===== src/rtl/qu_common_pkg.sv =====
// Shared Qu core widths and the fetch-queue entry layout.
package qu_common_pkg;

  localparam int QU_PC_WIDTH      = 32;
  localparam int QU_INSTR_WIDTH   = 32;
  localparam int QU_FETCH_WIDTH   = 2;
  localparam int QU_FETCH_Q_DEPTH = 8;

  typedef struct packed {
    logic [QU_PC_WIDTH-1:0]    pc;
    logic [QU_INSTR_WIDTH-1:0] instr;
  } qu_fetch_entry_t;

endpackage


===== src/rtl/qu_fetch_queue.sv =====
// IF->ID instruction queue: up to FETCH_WIDTH {pc,instr} in per cycle, one out per cycle, in order.
// Latency: 1 cycle minimum enqueue-to-dequeue (no fall-through); flush empties it in one cycle.
// Backpressure: enq_ready only when a whole FETCH_WIDTH group fits; deq holds the head while deq_ready is low.
module qu_fetch_queue
  import qu_common_pkg::*;
#(
  parameter int INSTR_WIDTH = QU_INSTR_WIDTH,
  parameter int PC_WIDTH    = QU_PC_WIDTH,
  parameter int DEPTH       = QU_FETCH_Q_DEPTH,
  parameter int FETCH_WIDTH = QU_FETCH_WIDTH
) (
  input  logic                            clk,
  input  logic                            rst,
  input  logic                            flush,
  input  logic [FETCH_WIDTH-1:0]          enq_valid,
  output logic                            enq_ready,
  input  logic [FETCH_WIDTH*PC_WIDTH-1:0] enq_pc,
  input  logic [FETCH_WIDTH*INSTR_WIDTH-1:0] enq_instr,
  output logic                            deq_valid,
  input  logic                            deq_ready,
  output logic [PC_WIDTH-1:0]             deq_pc,
  output logic [INSTR_WIDTH-1:0]          deq_instr,
  output logic [$clog2(DEPTH+1)-1:0]      count
);

  localparam int PTR_W = $clog2(DEPTH);
  localparam int CNT_W = $clog2(DEPTH+1);
  localparam logic [CNT_W:0] DEPTH_EXT = (CNT_W+1)'(DEPTH);
  localparam logic [CNT_W:0] FW_EXT    = (CNT_W+1)'(FETCH_WIDTH);

  function automatic logic [CNT_W-1:0] popcount(input logic [FETCH_WIDTH-1:0] v);
    logic [CNT_W-1:0] s;
    s = '0;
    for (int i = 0; i < FETCH_WIDTH; i++) s = s + CNT_W'(v[i]);
    return s;
  endfunction

  qu_fetch_entry_t        mem [DEPTH];
  qu_fetch_entry_t        lane_dat [FETCH_WIDTH];
  logic [PTR_W-1:0]       lane_idx [FETCH_WIDTH];
  logic [FETCH_WIDTH-1:0] lane_we;

  logic [PTR_W-1:0] rd_ptr;
  logic [PTR_W-1:0] wr_ptr;
  logic             enq_fire;
  logic             deq_fire;
  logic [CNT_W-1:0] enq_add;
  qu_fetch_entry_t  head;

  // Readiness looks at the current count only, so it can be registered downstream.
  assign enq_ready = ({1'b0, count} + FW_EXT) <= DEPTH_EXT;
  assign deq_valid = (count != '0);
  assign enq_fire  = enq_ready & (|enq_valid) & ~flush;
  assign deq_fire  = deq_valid & deq_ready & ~flush;
  assign enq_add   = enq_fire ? popcount(enq_valid) : '0;

  for (genvar i = 0; i < FETCH_WIDTH; i++) begin : g_lane
    assign lane_idx[i] = wr_ptr + PTR_W'(i);
    assign lane_dat[i] = '{pc:    enq_pc[i*PC_WIDTH +: PC_WIDTH],
                           instr: enq_instr[i*INSTR_WIDTH +: INSTR_WIDTH]};
    assign lane_we[i]  = enq_fire & enq_valid[i];
  end

  always_ff @(posedge clk) begin
    for (int i = 0; i < FETCH_WIDTH; i++) begin
      if (lane_we[i]) mem[lane_idx[i]] <= lane_dat[i];
    end
  end

  always_ff @(posedge clk or posedge rst) begin
    if (rst) begin
      rd_ptr <= '0;
      wr_ptr <= '0;
      count  <= '0;
    end else if (flush) begin
      rd_ptr <= '0;
      wr_ptr <= '0;
      count  <= '0;
    end else begin
      wr_ptr <= wr_ptr + PTR_W'(enq_add);
      rd_ptr <= rd_ptr + PTR_W'(deq_fire);
      count  <= count + enq_add - CNT_W'(deq_fire);
    end
  end

  // Head is forced to zero when empty so stale storage never leaks out after reset.
  assign head      = mem[rd_ptr];
  assign deq_pc    = deq_valid ? head.pc    : '0;
  assign deq_instr = deq_valid ? head.instr : '0;

endmodule


===== config.mk =====
export PLATFORM = asap7
export DESIGN_NAME = qu_fetch_queue
export DESIGN_NICKNAME = d
export VERILOG_FILES = /design/src/rtl/qu_common_pkg.sv /design/src/rtl/qu_fetch_queue.sv
export SDC_FILE = /design/constraint.sdc
export NUM_CORES = 1
export LEC_CHECK = 0
export CORE_ASPECT_RATIO = 1.4
export CORE_UTILIZATION = 42
export CORNER = BC
export CTS_BUF_LIST = BUFx16f_ASAP7_75t_R
export DETAILED_ROUTE_END_ITERATION = 6
export DONT_BUFFER_PORTS = 1
export PLACE_DENSITY_LB_ADDON = 0.05
export SYNTH_ARGS = -nofsm -noshare
export SYNTH_HDL_FRONTEND = slang
export SYNTH_SLANG_ARGS = --single-unit

===== constraint.sdc =====
# times in ps, capacitances in fF
create_clock -name clk -period 270 [get_ports clk]
set_input_delay 54 -clock clk [delete_from_list [all_inputs] [get_ports clk]]
set_output_delay 54 -clock clk [all_outputs]
set_load 2 [all_outputs]

# After elaboration in Yosys (flattened, before gate mapping)
# Memory sizes are Yosys's and may differ from the RTL's.
# Cells that the tools add are included.
# totals
register_bits	10
ram_bits	512
inputBits	134
out_inout_bits	70
elab_cells	31
memories	1
# classes
add_sub_neg	7
n_lt_le_gt_ge	1
n_mux	10
bitwise	7
n_reduce_logical	2
# mem_list
name	words	word_bits	rd	rd_clocked_by_memory_dff	wr	line_no	source
mem	8	64	1	0	2	qu_fetch_queue.sv:38	qu_fetch_entry_t mem [DEPTH];
# op_table
cell	count
$mux W32	2
$and A1 B1 Y1	6
$mux W3	2
$add A4 B2 Y5 const B	1
$le A5 B4 Y1 const B	1
$add A4 B2 Y4	1
$mux W1	4
$mux W4	1
$reduce_bool A4 Y1	1
$sub A4 B1 Y4	1
$add A3 B1 Y3	1
$add A3 B1 Y3 const B	1
$add A3 B2 Y3	1
$add A1 B1 Y2	1
$mux W2	1
$reduce_or A2 Y1	1
$not A1 Y1	1

# Logic depth before layout (Yosys ltp)
# Gate-level depths: netlist (run 1).
# depth
word_depth	8
depth_mapped	9
ltp_nobuf	8

# Worst setup path after synthesis (run 1)
# OpenSTA, ideal clock, no wires.
# synth_timing
kind	flip-flop to flip-flop
start	reg count[0]
end	reg count[2]
setup_ps	14.6
arrival_time_ps	248.4
required_ps	255.4
setup_slack_ps	7.0
stages_incl_launch_ff	10
path_buffers	1
period_less_slack_ps	263.0
cell_sequence	DFFASRHQNx1 -> OA31x2 -> BUFx6f -> AND4x1 -> XOR2x2 -> NOR2x1 -> FAx1 -> XNOR2x2 -> XNOR2x2 -> AND2x2
# synth_between
elab_chain_len	8
word_cells_on_any_way	11
classes_between	3 x add/sub; 1 x order compare; 2 x mux; 4 x bitwise; 1 x reduce/logical
# synth_rtl
item	line_no	source
start: declaration	qu_fetch_queue.sv:23	output logic [$clog2(DEPTH+1)-1:0] count
start signal: assignment	qu_fetch_queue.sv:82	count <= count + enq_add - CNT_W'(deq_fire);
$add A4 B2 Y5	qu_fetch_queue.sv:51	assign enq_ready = ({1'b0, count} + FW_EXT) <= DEPTH_EXT;
$le A5 B4 Y1	qu_fetch_queue.sv:51	
named net enq_ready	qu_fetch_queue.sv:16	output logic enq_ready,
$and A1 B1 Y1 (2 in a row)	qu_fetch_queue.sv:53	assign enq_fire = enq_ready & (|enq_valid) & ~flush;
$mux W2	qu_fetch_queue.sv:55	assign enq_add = enq_fire ? popcount(enq_valid) : '0;
$add A4 B2 Y4	qu_fetch_queue.sv:82	
$sub A4 B1 Y4	qu_fetch_queue.sv:82	
$mux W4	qu_fetch_queue.sv:75	end else if (flush) begin
# The timed path passes the listed nets, and every way through them passes these cells.

# Worst setup path after layout (run 1)
# layout_timing
start	reg rd_ptr[1]
end	out deq_instr[7]
# layout_between
elab_chain_len	2
# layout_rtl
item	line_no	source
start: declaration	qu_fetch_queue.sv:43	logic [PTR_W-1:0] rd_ptr;
start signal: assignment	qu_fetch_queue.sv:81	rd_ptr <= rd_ptr + PTR_W'(deq_fire);
$mem_v2 Z8 W64	n/a	
$mux W32	qu_fetch_queue.sv:89	assign deq_instr = deq_valid ? head.instr : '0;
end: declaration	qu_fetch_queue.sv:22	output logic [INSTR_WIDTH-1:0] deq_instr,
# Every way passes these cells.

==> summary.txt, run 1 <==
Worst setup path
  – Kind of capture point of the worst setup path: output port
  – Largest fanout of any net on the critical path: 14
  – Critical path data arrival time: 271 ps
  – Launching instance or port of the critical path: rd_ptr[1]
  – Beginning of the worst register-to-register path: count[1]
  – Kind of start point of the critical path: register
  – Critical Setup Path Class: reg2out
  – Data required time of the critical path: 216 ps

Clocking
  – TritonCTS Buffers: 29
  – Depth of the CTS H-tree: 1
  – Number of clock sinks: roughly 520
  – Longest Clk Path Bufs: 3
  – CTS Root Buffer Type: BUFx16f
  – Clk slew on worst S/H paths: 16 ps
  – Clock tree from TritonCTS: built
  – Later-pin clock latency in the skew report: 67 ps

Synthesis
  – Warning count from the yosys run: 1
  – Number of synthesized register bits: 522
  – Share of synthesized area occupied by flip-flops and latches: 34.3%
  – Post-synthesis cell count: between 3000 and 4000
  – Mean Syn Cell Area: 0.124 um2
  – Distinct cell type count after synthesis: 36
  – Post-Syn Area: 446 um2

STA
  – Transition at the pin with the smallest max-transition slack: 154 ps
  – Unrepaired setup endpoints after global routing: yes
  – Count of final hold-check violations: 0
  – Number of pins with negative max-slew slack in the final report: 0
  – Upper clock frequency limit: 3080 MHz
  – Final critical-path required period: 325 ps
  – Max Clock Skew: between 7 and 8 ps
  – Worst Setup Slack, final: -55.1 ps
  – Remaining max-slew budget at the tightest pin: 51.9%
  – Final setup vio count: 76
  – Portion of the clock cycle consumed by the worst path in the final layout: 120%

Global route
  – Global-route congestion overflow total: 0
  – Vias in the first global route: 32000
  – Wire length of the first global-routing pass: approximately 22000 um
  – Maximum number of pins on one net before global-route repair: 91
  – Combined global-route utilization of all metal layers: 15.0%

Final layout
  – Area taken by flip-flops and latches: roughly 150 um2
  – Combined area of the multi-input logic cells: about 250 um2
  – Area added between synthesis and finish: 9.34%
  – Most common cell after layout, fill and taps aside: DFFHQNx1
  – Layout cell share with drive strength beyond 1: 38.6%
  – Number of nets at the end of the flow: 3817
  – Final core utilization: between 40% and 50%
  – Inserted Diodes: 0
  – Most frequent cells in the layout: DFFHQNx1, AO21x1, OA211x2
  – Number of fill cells in the layout: 5451

Die
  – Total Die Area: 1200 um2
  – Area inside the core boundary: between 1000 and 1500 um2
  – Die Width: 29.5 um
  – Number of placement rows: 142
  – Die outline height: 40.5 um
  – Number of placed I/O pins: 204
  – Initial Util: 42.3%

Run status
  – Failing checks: setup timing
  – Status: finished with violations

Place
  – Gpl congestion: between 0.5 and 0.6
  – Placed wire-length estimate after detailed placement: 9090 um
  – Count of input and output buffers: 0

Routing
  – Per-cell via count in the routed design: 9.23
  – DRC Markers: 0
  – Detail Route Antenna Nets: 0
  – Post-DR wirelength/cell: 3.89 um
  – Total routed wirelength: around 16000 um
  – Vias post-DR: ~37000
  – First DRT Iteration DRCs: 1033
  – Number of iterations in the first detailed-routing pass: 6

Pwr
  – Peak supply drop: about 0.014 V
  – Total power consumption of the routed design: 0.0145 W
  – Total power divided by cell area: ~30000 nW/um2
  – Static leakage: 338 nW

Worst hold path
  – Classification of the worst-slack hold path: in2reg
  – Min-delay src: enq_pc[42]

Job
  – Number of maximum-capacitance constraint violations: 0
-- sequential cells by signal, indices dropped and copies added, names as in the netlist --
| name | cells |
|---|---|
| count | 4 |
| mem | 512 |
| rd_ptr | 3 |
| wr_ptr | 3 |
-- area by class of cell --
cell class | count | area share (%)
inverter | 264 | 2.39
clock buffer | 31 | 2.04
multi-input combinational | 2372 | 51.0
timing repair buffer | 483 | 10.6
tap | 356 | 2.13
clock inverter | 22 | 0.314
sequential | 522 | 31.4
tie | 10 | 0.0897
-- critical path, cell delays in order, from the launching register on --
cell and delay, ps:
DFFASRHQNx1 43, BUFx3 22, BUFx12f 16, BUFx4 34, NAND2x1 7, OA211x2 25
AO21x1 17, OA211x2 27
-- metrics by stage --
| step | setup slack [ps] | setup TNS [ps] | cells | cell area (um2) | hold slack (ps) |
|---|---|---|---|---|---|
| floorplan | 6.96 | 0 | 3593 | 446 | 35.1 |
| CTS | -54.2 | -3252 | 4025 | 483 | 0.0766 |
| finish | -55.1 | -2963 | 4060 | 487 | 7.34 |
| global placement | 8.61 | 0 | 3715 | 447 | 36.0 |
| detailed placement | 4.40 | 0 | 3715 | 447 | 36.1 |
| global route | -68.2 | -3864 | 4060 | 487 | 0.308 |
-- synth_stat cells --
library cell	n	area, um2
NOR2x1	263	23.0
AOI21x1	126	14.7
OR3x1	67	5.86
XNOR2x2	7	1.12
BUFx4f	1	0.117
OAI21x1	3	0.350
XOR2x2	1	0.160
BUFx2	362	26.4
OA22x2	180	26.2
OR4x1	2	0.204
AND2x2	79	6.91
NAND2x1	316	27.6
FAx1	1	0.204
OA21x2	269	27.5
AND3x1	131	11.5
AO21x1	362	31.7
AND5x1	1	0.117
AO32x1	74	8.63
TIEHIx1	1	0.0437
BUFx6f	24	3.50
AO221x1	144	21.0
AO222x2	8	1.40
INVx1	264	11.5
AND3x2	1	0.102
NAND3x1	1	0.160
OA211x2	315	36.7
DFFASRHQNx1	10	3.79
BUFx3	38	3.32
AND4x2	1	0.117
NOR3x1	1	0.160
OR2x2	3	0.262
AND2x4	3	0.437
AND4x1	7	0.714
OA31x2	1	0.219
NAND2x2	5	0.729
DFFHQNx1	512	149
-- what timing repair did --
action,in CTS,in global routing
pin swaps,9,56
hold buffers,228,0
endpoints found under the hold margin,517,0
setup buffers,12,27
cloned,17,8
gates resized for setup,94,24
endpoints found under the setup margin,64,153
-- cells by family (layout without fill, tap and decap cells) --
| family | after synthesis | after routing | synth area share, % |
|---|---|---|---|
| and+or+nand+nor | 881 | 881 | 17.5 |
| AOI/OAI and AO/OA | 1482 | 1482 | 37.8 |
| buffers and inverters | 689 | 800 | 10.1 |
| adders and majority gates | 1 | 1 | 0.0458 |
| xor gates and xnor gates | 8 | 8 | 0.288 |
| other | 1 | 10 | 0.00981 |
| DFF | 522 | 522 | 34.3 |
-- final timing paths --
kind | endpoint | slack, ps | cells past startpoint
max | deq_instr[7] | -55 | 7
min | mem[4][42] | 7 | 2
max reg2reg | mem[3][30] | -3 | 8
min reg2reg | mem[3][19] | 36 | 1
max in group asynchronous | rd_ptr[2] | 233 | 4
min in group asynchronous | count[3] | 20 | 4
-- power by group --
group	total, W	internal, W	switching, W	leakage, nW
clock	0.00225	0.00109	0.00116	11.1
combinational	0.00656	0.00384	0.00272	253
sequential	0.00574	0.00496	0.000781	74.7
total	0.0145	0.00988	0.00466	338
-- layer usage --
| metal | vias up | routed length, um | global-route usage, % |
|---|---|---|---|
| M1 | 12900 | - | - |
| M7 | - | 0 | 0 |
| M4 | 306 | 1560 | 3.39 |
| M3 | 2787 | 8450 | 34.5 |
| M5 | 4 | 502 | 3.00 |
| M2 | 21400 | 5280 | 31.0 |
| M6 | 0 | 4 | 0 |
Power figures use the tool's default switching activity.
==> inputs of run 2 (changes only) <==
--- a/config.mk
+++ b/config.mk
@@ -5,6 +5,8 @@
 export SDC_FILE = /design/constraint.sdc
 export NUM_CORES = 1
 export LEC_CHECK = 0
+export CELL_PAD_IN_SITES_DETAIL_PLACEMENT = 1
+export CELL_PAD_IN_SITES_GLOBAL_PLACEMENT = 1
 export CORE_ASPECT_RATIO = 1.4
 export CORE_UTILIZATION = 42
 export CORNER = BC
==> constraint.sdc (replaced) <==
# times in ps, capacitances in fF
create_clock -name clk -period 350 [get_ports clk]
set_input_delay 70 -clock clk [delete_from_list [all_inputs] [get_ports clk]]
set_output_delay 70 -clock clk [all_outputs]
set_load 2 [all_outputs]
==> run 2 against run 1 <==
Wire length rose by 0.51%; critical path depth shrank 3; setup slack improved by 45 ps; largest power group unchanged; the flow still finishes with violations (setup timing); largest cell class unchanged.
==> summary.txt, run 2 (synthesis gave the netlist of run 1 again) <==
STA
  – Final setup vio count: 12
  – Transition at the pin with the smallest max-transition slack: 200 ps
  – Number of pins with negative max-slew slack in the final report: 0
  – Unrepaired setup endpoints after global routing: yes
  – Count of final hold-check violations: 0
  – Upper clock frequency limit: approximately 2800 MHz
  – Worst hold margin: around 6.0 ps
  – Remaining max-slew budget at the tightest pin: 37.5%
  – Max Clock Skew: 10.4 ps
  – Portion of the clock cycle consumed by the worst path in the final layout: 103%
  – Worst Setup Slack, final: -10.2 ps
  – Final critical-path required period: 360 ps

Routing
  – Detail Route Antenna Nets: 0
  – Amount of wire on M4 after detailed routing: 1570 um
  – M3 layer wire length in the routed design: 8340 um
  – DRC Markers: 0
  – M2 layer wirelength in the final routing: 5540 um
  – Vias post-DR: 36600
  – Post-DR wirelength/cell: 4.14 um
  – Number of iterations in the first detailed-routing pass: 5
  – First DRT Iteration DRCs: 1083
  – Per-cell via count in the routed design: 9.56
  – Total routed wirelength: 15900 um
  – Highest metal used: M5

Clocking
  – Longest Clk Path Bufs: 3
  – CTS Root Buffer Type: BUFx16f
  – Later-pin clock latency in the skew report: approximately 70 ps
  – TritonCTS Buffers: 29
  – Clock tree from TritonCTS: built
  – Depth of the CTS H-tree: 1
  – Clk slew on worst S/H paths: 16 ps
  – Number of clock sinks: 522

Final layout
  – Number of nets at the end of the flow: 3589
  – Final Non-Filler Cells: between 3000 and 4000
  – Most common cell after layout, fill and taps aside: DFFHQNx1
  – Design area: 464 um2
  – Inserted Diodes: 0
  – Most frequent cells in the layout: DFFHQNx1, AO21x1, OA211x2
  – Layout cell share with drive strength beyond 1: ~34%
  – Area added between synthesis and finish: 4.19%
  – Flip-flop count of the largest register, all copies and words added: just over 500

Worst setup path
  – Launching instance or port of the critical path: rd_ptr[2]
  – Cell-by-cell trace of the critical path: INVx3 -> BUFx4 -> OR3x1 -> OA211x2
  – Kind of capture point of the worst setup path: output port
  – Biggest cell delay along the critical path: ~55 ps
  – CP max-delay cell: BUFx4
  – R2R Setup Slk: 35 ps
  – Critical Setup Path Class: reg2out
  – Critical path data arrival time: 290 ps
  – Beginning of the worst register-to-register path: wr_ptr[0]
  – Largest fanout of any net on the critical path: 24
  – Data required time of the critical path: approximately 280 ps
  – Kind of start point of the critical path: register

Pwr
  – Static leakage: 312 nW
  – Peak supply drop: 0.00935 V
  – Total power divided by cell area: 23500 nW/um2

Die
  – Die outline height: 40.5 um
  – Number of placed I/O pins: 204
  – Number of placement rows: 142
  – Total Die Area: 1200 um2
  – Die Width: 29.5 um
  – Initial Util: a little over two fifths
  – Area inside the core boundary: approximately 1100 um2

Place
  – Gpl congestion: ~0.56
  – Placed cells: approximately 3700
  – Placed wire-length estimate after detailed placement: between 9000 and 10000 um
  – Placed Instance Area: between 400 and 500 um2
  – Count of input and output buffers: 0

Global route
  – Vias in the first global route: 32700
  – Maximum number of pins on one net before global-route repair: 84
  – Wire length of the first global-routing pass: 21700 um
  – Combined global-route utilization of all metal layers: 15.0%
  – Global-route congestion overflow total: 0

Run status
  – Failing checks: setup timing
  – Status: finished with violations

Worst hold path
  – Min-delay src: enq_pc[26]
  – Classification of the worst-slack hold path: in2reg

Job
  – Number of maximum-capacitance constraint violations: 0
-- run 2: final cells by class --
type                       count  area [um2]
fill                        6538         589
tie                           10       0.437
sequential                   522         153
multi-input combinational   2372         249
clock buffer                  29        9.30
inverter                     264        11.7
timing repair buffer         255        29.3
tap                          356        10.4
clock inverter                24        1.76
-- run 2: worst max-delay path, delay by kind of cell (launching register included) --
| kind | cells | cell delay, ps |
|---|---|---|
| buffers and inverters | 2 | 77 |
| flip-flops | 1 | 49 |
| AO/OA/AOI/OAI | 1 | 34 |
| AND/OR/NAND/NOR | 1 | 27 |
-- run 2: through the flow --
stage	util [%]	TNS (ps)	setup WS [ps]	power, W
6_report	44.1	-55.1	-10.2	0.0109
5_1_grt	44.1	-224	-22.0	0.0112
4_1_cts	43.6	-118	-11.1	0.0108
3_5_place_dp	41.8	0	50.2	0.00910
3_3_place_gp	41.8	0	54.5	0.00904
2_1_floorplan	-	0	74.3	0.00859
-- run 2: path summary, 6_finish.rpt --
kind	end	cells past startpoint
min reg2reg	mem[3][20]	1
min	mem[3][58]	1
max reg2reg	mem[1][36]	6
min in group asynchronous	wr_ptr[2]	2
max in group asynchronous	rd_ptr[0]	2
max	deq_instr[27]	4
-- run 2: routing by layer --
metal / vias up / GRT usage [%]
M2: 21400 / 32.7
M5: 0 / 2.52
M3: 2513 / 33.8
M4: 265 / 3.20
M1: 12500 / -
M6: 0 / 0
M7: - / 0
-- run 2: timing repair --
action	4_1_cts	5_1_grt
resized for setup	50	37
pin swaps	25	29
setup buffers	13	23
hold endpoints to repair	242	0
cloned	5	13
hold buffers	55	0
setup endpoints to repair	64	55
-- run 2: where the power goes --
part | switching, W | internal (W)
clock | 0.000889 | 0.000789
combinational | 0.00203 | 0.00276
sequential | 0.000602 | 0.00383
total | 0.00352 | 0.00738
==> inputs of run 3 (changes only) <==
--- a/config.mk
+++ b/config.mk
@@ -13,7 +13,7 @@
 export CTS_BUF_LIST = BUFx16f_ASAP7_75t_R
 export DETAILED_ROUTE_END_ITERATION = 6
 export DONT_BUFFER_PORTS = 1
-export PLACE_DENSITY_LB_ADDON = 0.05
+export PLACE_DENSITY_LB_ADDON = 0.25
 export SYNTH_ARGS = -nofsm -noshare
 export SYNTH_HDL_FRONTEND = slang
 export SYNTH_SLANG_ARGS = --single-unit
==> run 3 against run 2 <==
The run now ends clean; hold slack got worse by 0.71 ps; clock skew shrank 5.4 ps; setup slack improved by 12 ps.
==> summary.txt, run 3 (synthesis gave the netlist of run 1 again) <==
Worst setup path
  – Kind of start point of the critical path: register
  – R2R Setup Slk: 53 ps
  – Critical path data arrival time: 278 ps
  – Launching instance or port of the critical path: count[0]
  – Kind of capture point of the worst setup path: output port
  – Capture point of the worst path: deq_instr[1]
  – Data required time of the critical path: 280 ps
  – Beginning of the worst register-to-register path: count[0]
  – End of the worst register-to-register path: mem[1][46]
  – Number of cell instances on the worst register-to-register path: 8
  – Critical Setup Path Class: reg2out
  – Largest fanout of any net on the critical path: 38

Final layout
  – Layout cell share with drive strength beyond 1: 34.1%
  – Flip-flop count of the largest register, all copies and words added: 512
  – Combined area of the multi-input logic cells: 249 um2
  – Number of nets at the end of the flow: 3573
  – Inserted Diodes: 0
  – Area taken by flip-flops and latches: approximately 150 um2
  – Area added between synthesis and finish: 4.22%
  – Most common cell after layout, fill and taps aside: DFFHQNx1
  – Number of fill cells in the layout: around 6500
  – Most frequent cells in the layout: DFFHQNx1, AO21x1, OA211x2
  – Final core utilization: 44.1%

Die
  – Number of placement rows: 142
  – Area inside the core boundary: between 1000 and 1500 um2
  – Number of placed I/O pins: 204
  – Total Die Area: ~1200 um2
  – Die outline height: 40.5 um
  – Initial Util: a little over two fifths
  – Die Width: just under 30 um

Worst hold path
  – Classification of the worst-slack hold path: in2reg

Place
  – Gpl congestion: between 0.5 and 0.6
  – Placed wire-length estimate after detailed placement: 9050 um
  – Minimum setup slack after placement: 53.3 ps
  – Count of input and output buffers: 0

Global route
  – Wire length of the first global-routing pass: ~21000 um
  – Global-route congestion overflow total: 0
  – Vias in the first global route: approximately 33000
  – Combined global-route utilization of all metal layers: 14.3%
  – Maximum number of pins on one net before global-route repair: 92

Routing
  – Total routed wirelength: 15400 um
  – First DRT Iteration DRCs: slightly above 1000
  – Vias post-DR: 36400
  – Per-cell via count in the routed design: 9.55
  – Number of iterations in the first detailed-routing pass: 5
  – DRC Markers: 0
  – Post-DR wirelength/cell: ~4 um
  – Detail Route Antenna Nets: 0

Clocking
  – Later-pin clock latency in the skew report: 64 ps
  – Longest Clk Path Bufs: 3
  – Number of clock sinks: 522
  – TritonCTS Buffers: 28
  – Clock tree from TritonCTS: built
  – Depth of the CTS H-tree: 1
  – CTS Root Buffer Type: BUFx16f
  – Clk slew on worst S/H paths: between 15 and 20 ps

STA
  – Unrepaired setup endpoints after global routing: yes
  – Max Clock Skew: about 5.0 ps
  – Final total negative setup slack: 0 ps
  – Upper clock frequency limit: between 2000 and 3000 MHz
  – Remaining max-slew budget at the tightest pin: 43.0%
  – Count of final hold-check violations: 0
  – Final setup vio count: 0
  – Portion of the clock cycle consumed by the worst path in the final layout: 99.5%
  – Final critical-path required period: 348 ps
  – Number of pins with negative max-slew slack in the final report: 0
  – Worst Setup Slack, final: 1.91 ps
  – Worst hold margin: 5.26 ps
  – Transition at the pin with the smallest max-transition slack: 182 ps

Pwr
  – Static leakage: 315 nW
  – Total power divided by cell area: roughly 24000 nW/um2
  – Peak supply drop: roughly 0.0099 V
  – Total power consumption of the routed design: 0.0109 W

Job
  – Number of maximum-capacitance constraint violations: 0

Run status
  – Status: completed
==> run 3: changes by cell type in the layout (fill, tap and decap cells not counted), moves of 2 or more <==
cell,delta
BUFx6f,-15
BUFx2,-2
BUFx12f,+4
INVx2,-3
INVx3,-2
BUFx3,-4
NAND2x2,+5
BUFx16f,+6
INVx5,+3
BUFx4f,-4
NAND2x1,-5
==> run 3: final cells by class <==
type,instances,area share (%)
multi-input cells,2372,53.5
flip-flops and latches,522,33.0
repair buffers,239,6.27
inverters,264,2.52
well taps,356,2.23
clock buffers,30,2.07
clock inverters,21,0.289
tie cells,10,0.0942
repair inverters,1,0.0188
==> run 3: per-stage QoR <==
| stage | std cells | instance area [um2] |
|---|---|---|
| 5_1_grt | 3815 | 465 |
| 3_5_place_dp | 3659 | 439 |
| 4_1_cts | 3773 | 456 |
| 6_report | 3815 | 465 |
| 3_3_place_gp | 3659 | 439 |
| 2_1_floorplan | 3593 | 446 |
==> run 3: what timing repair did <==
| action | 4_1_cts | 5_1_grt |
|---|---|---|
| gates cloned | 4 | 26 |
| endpoints found under the hold margin | 196 | 0 |
| hold buffers | 50 | 0 |
| pin swaps | 18 | 41 |
| endpoints found under the setup margin | 64 | 63 |
| setup buffers | 9 | 18 |
| gates resized for setup | 25 | 72 |
==> run 3: worst min-delay path by stage <==
| stage | from | endpoint | slack [ps] | cells past startpoint |
|---|---|---|---|---|
| after floorplan | mem[3][0] | mem[3][0] | 35 | 1 |
| after global placement | mem[3][11] | mem[3][11] | 36 | 1 |
| after detailed placement | mem[3][2] | mem[3][2] | 36 | 1 |
| after CTS | enq_pc[47] | mem[1][47] | 0.02 | 1 |
| after global routing | enq_instr[37] | mem[4][5] | 0.02 | 1 |
| final | enq_pc[49] | mem[2][49] | 5 | 1 |
==> run 3: report_power, final <==
group,switching [W],leakage (nW),internal [W]
clock,0.000871,10.6,0.000808
sequential,0.000614,74.7,0.00383
combinational,0.00204,230,0.00277
total,0.00352,315,0.00741
==> run 3: worst max-delay path, cell delays in order (launching register included) <==
cell and delay (ps):
DFFASRHQNx1 53, AND4x1 29, INVx1 13, BUFx10 22
OA211x2 59
==> run 3: layer usage <==
layer  wire length [um]  vias up  GRT usage, %
M4                 1810      312          3.37
M3                 8220     2726          32.7
M6                    4        2             0
M1                    -    12400             -
M2                 4920    21000          30.0
M5                  449        6          2.83
M7                    4        -        0.0322
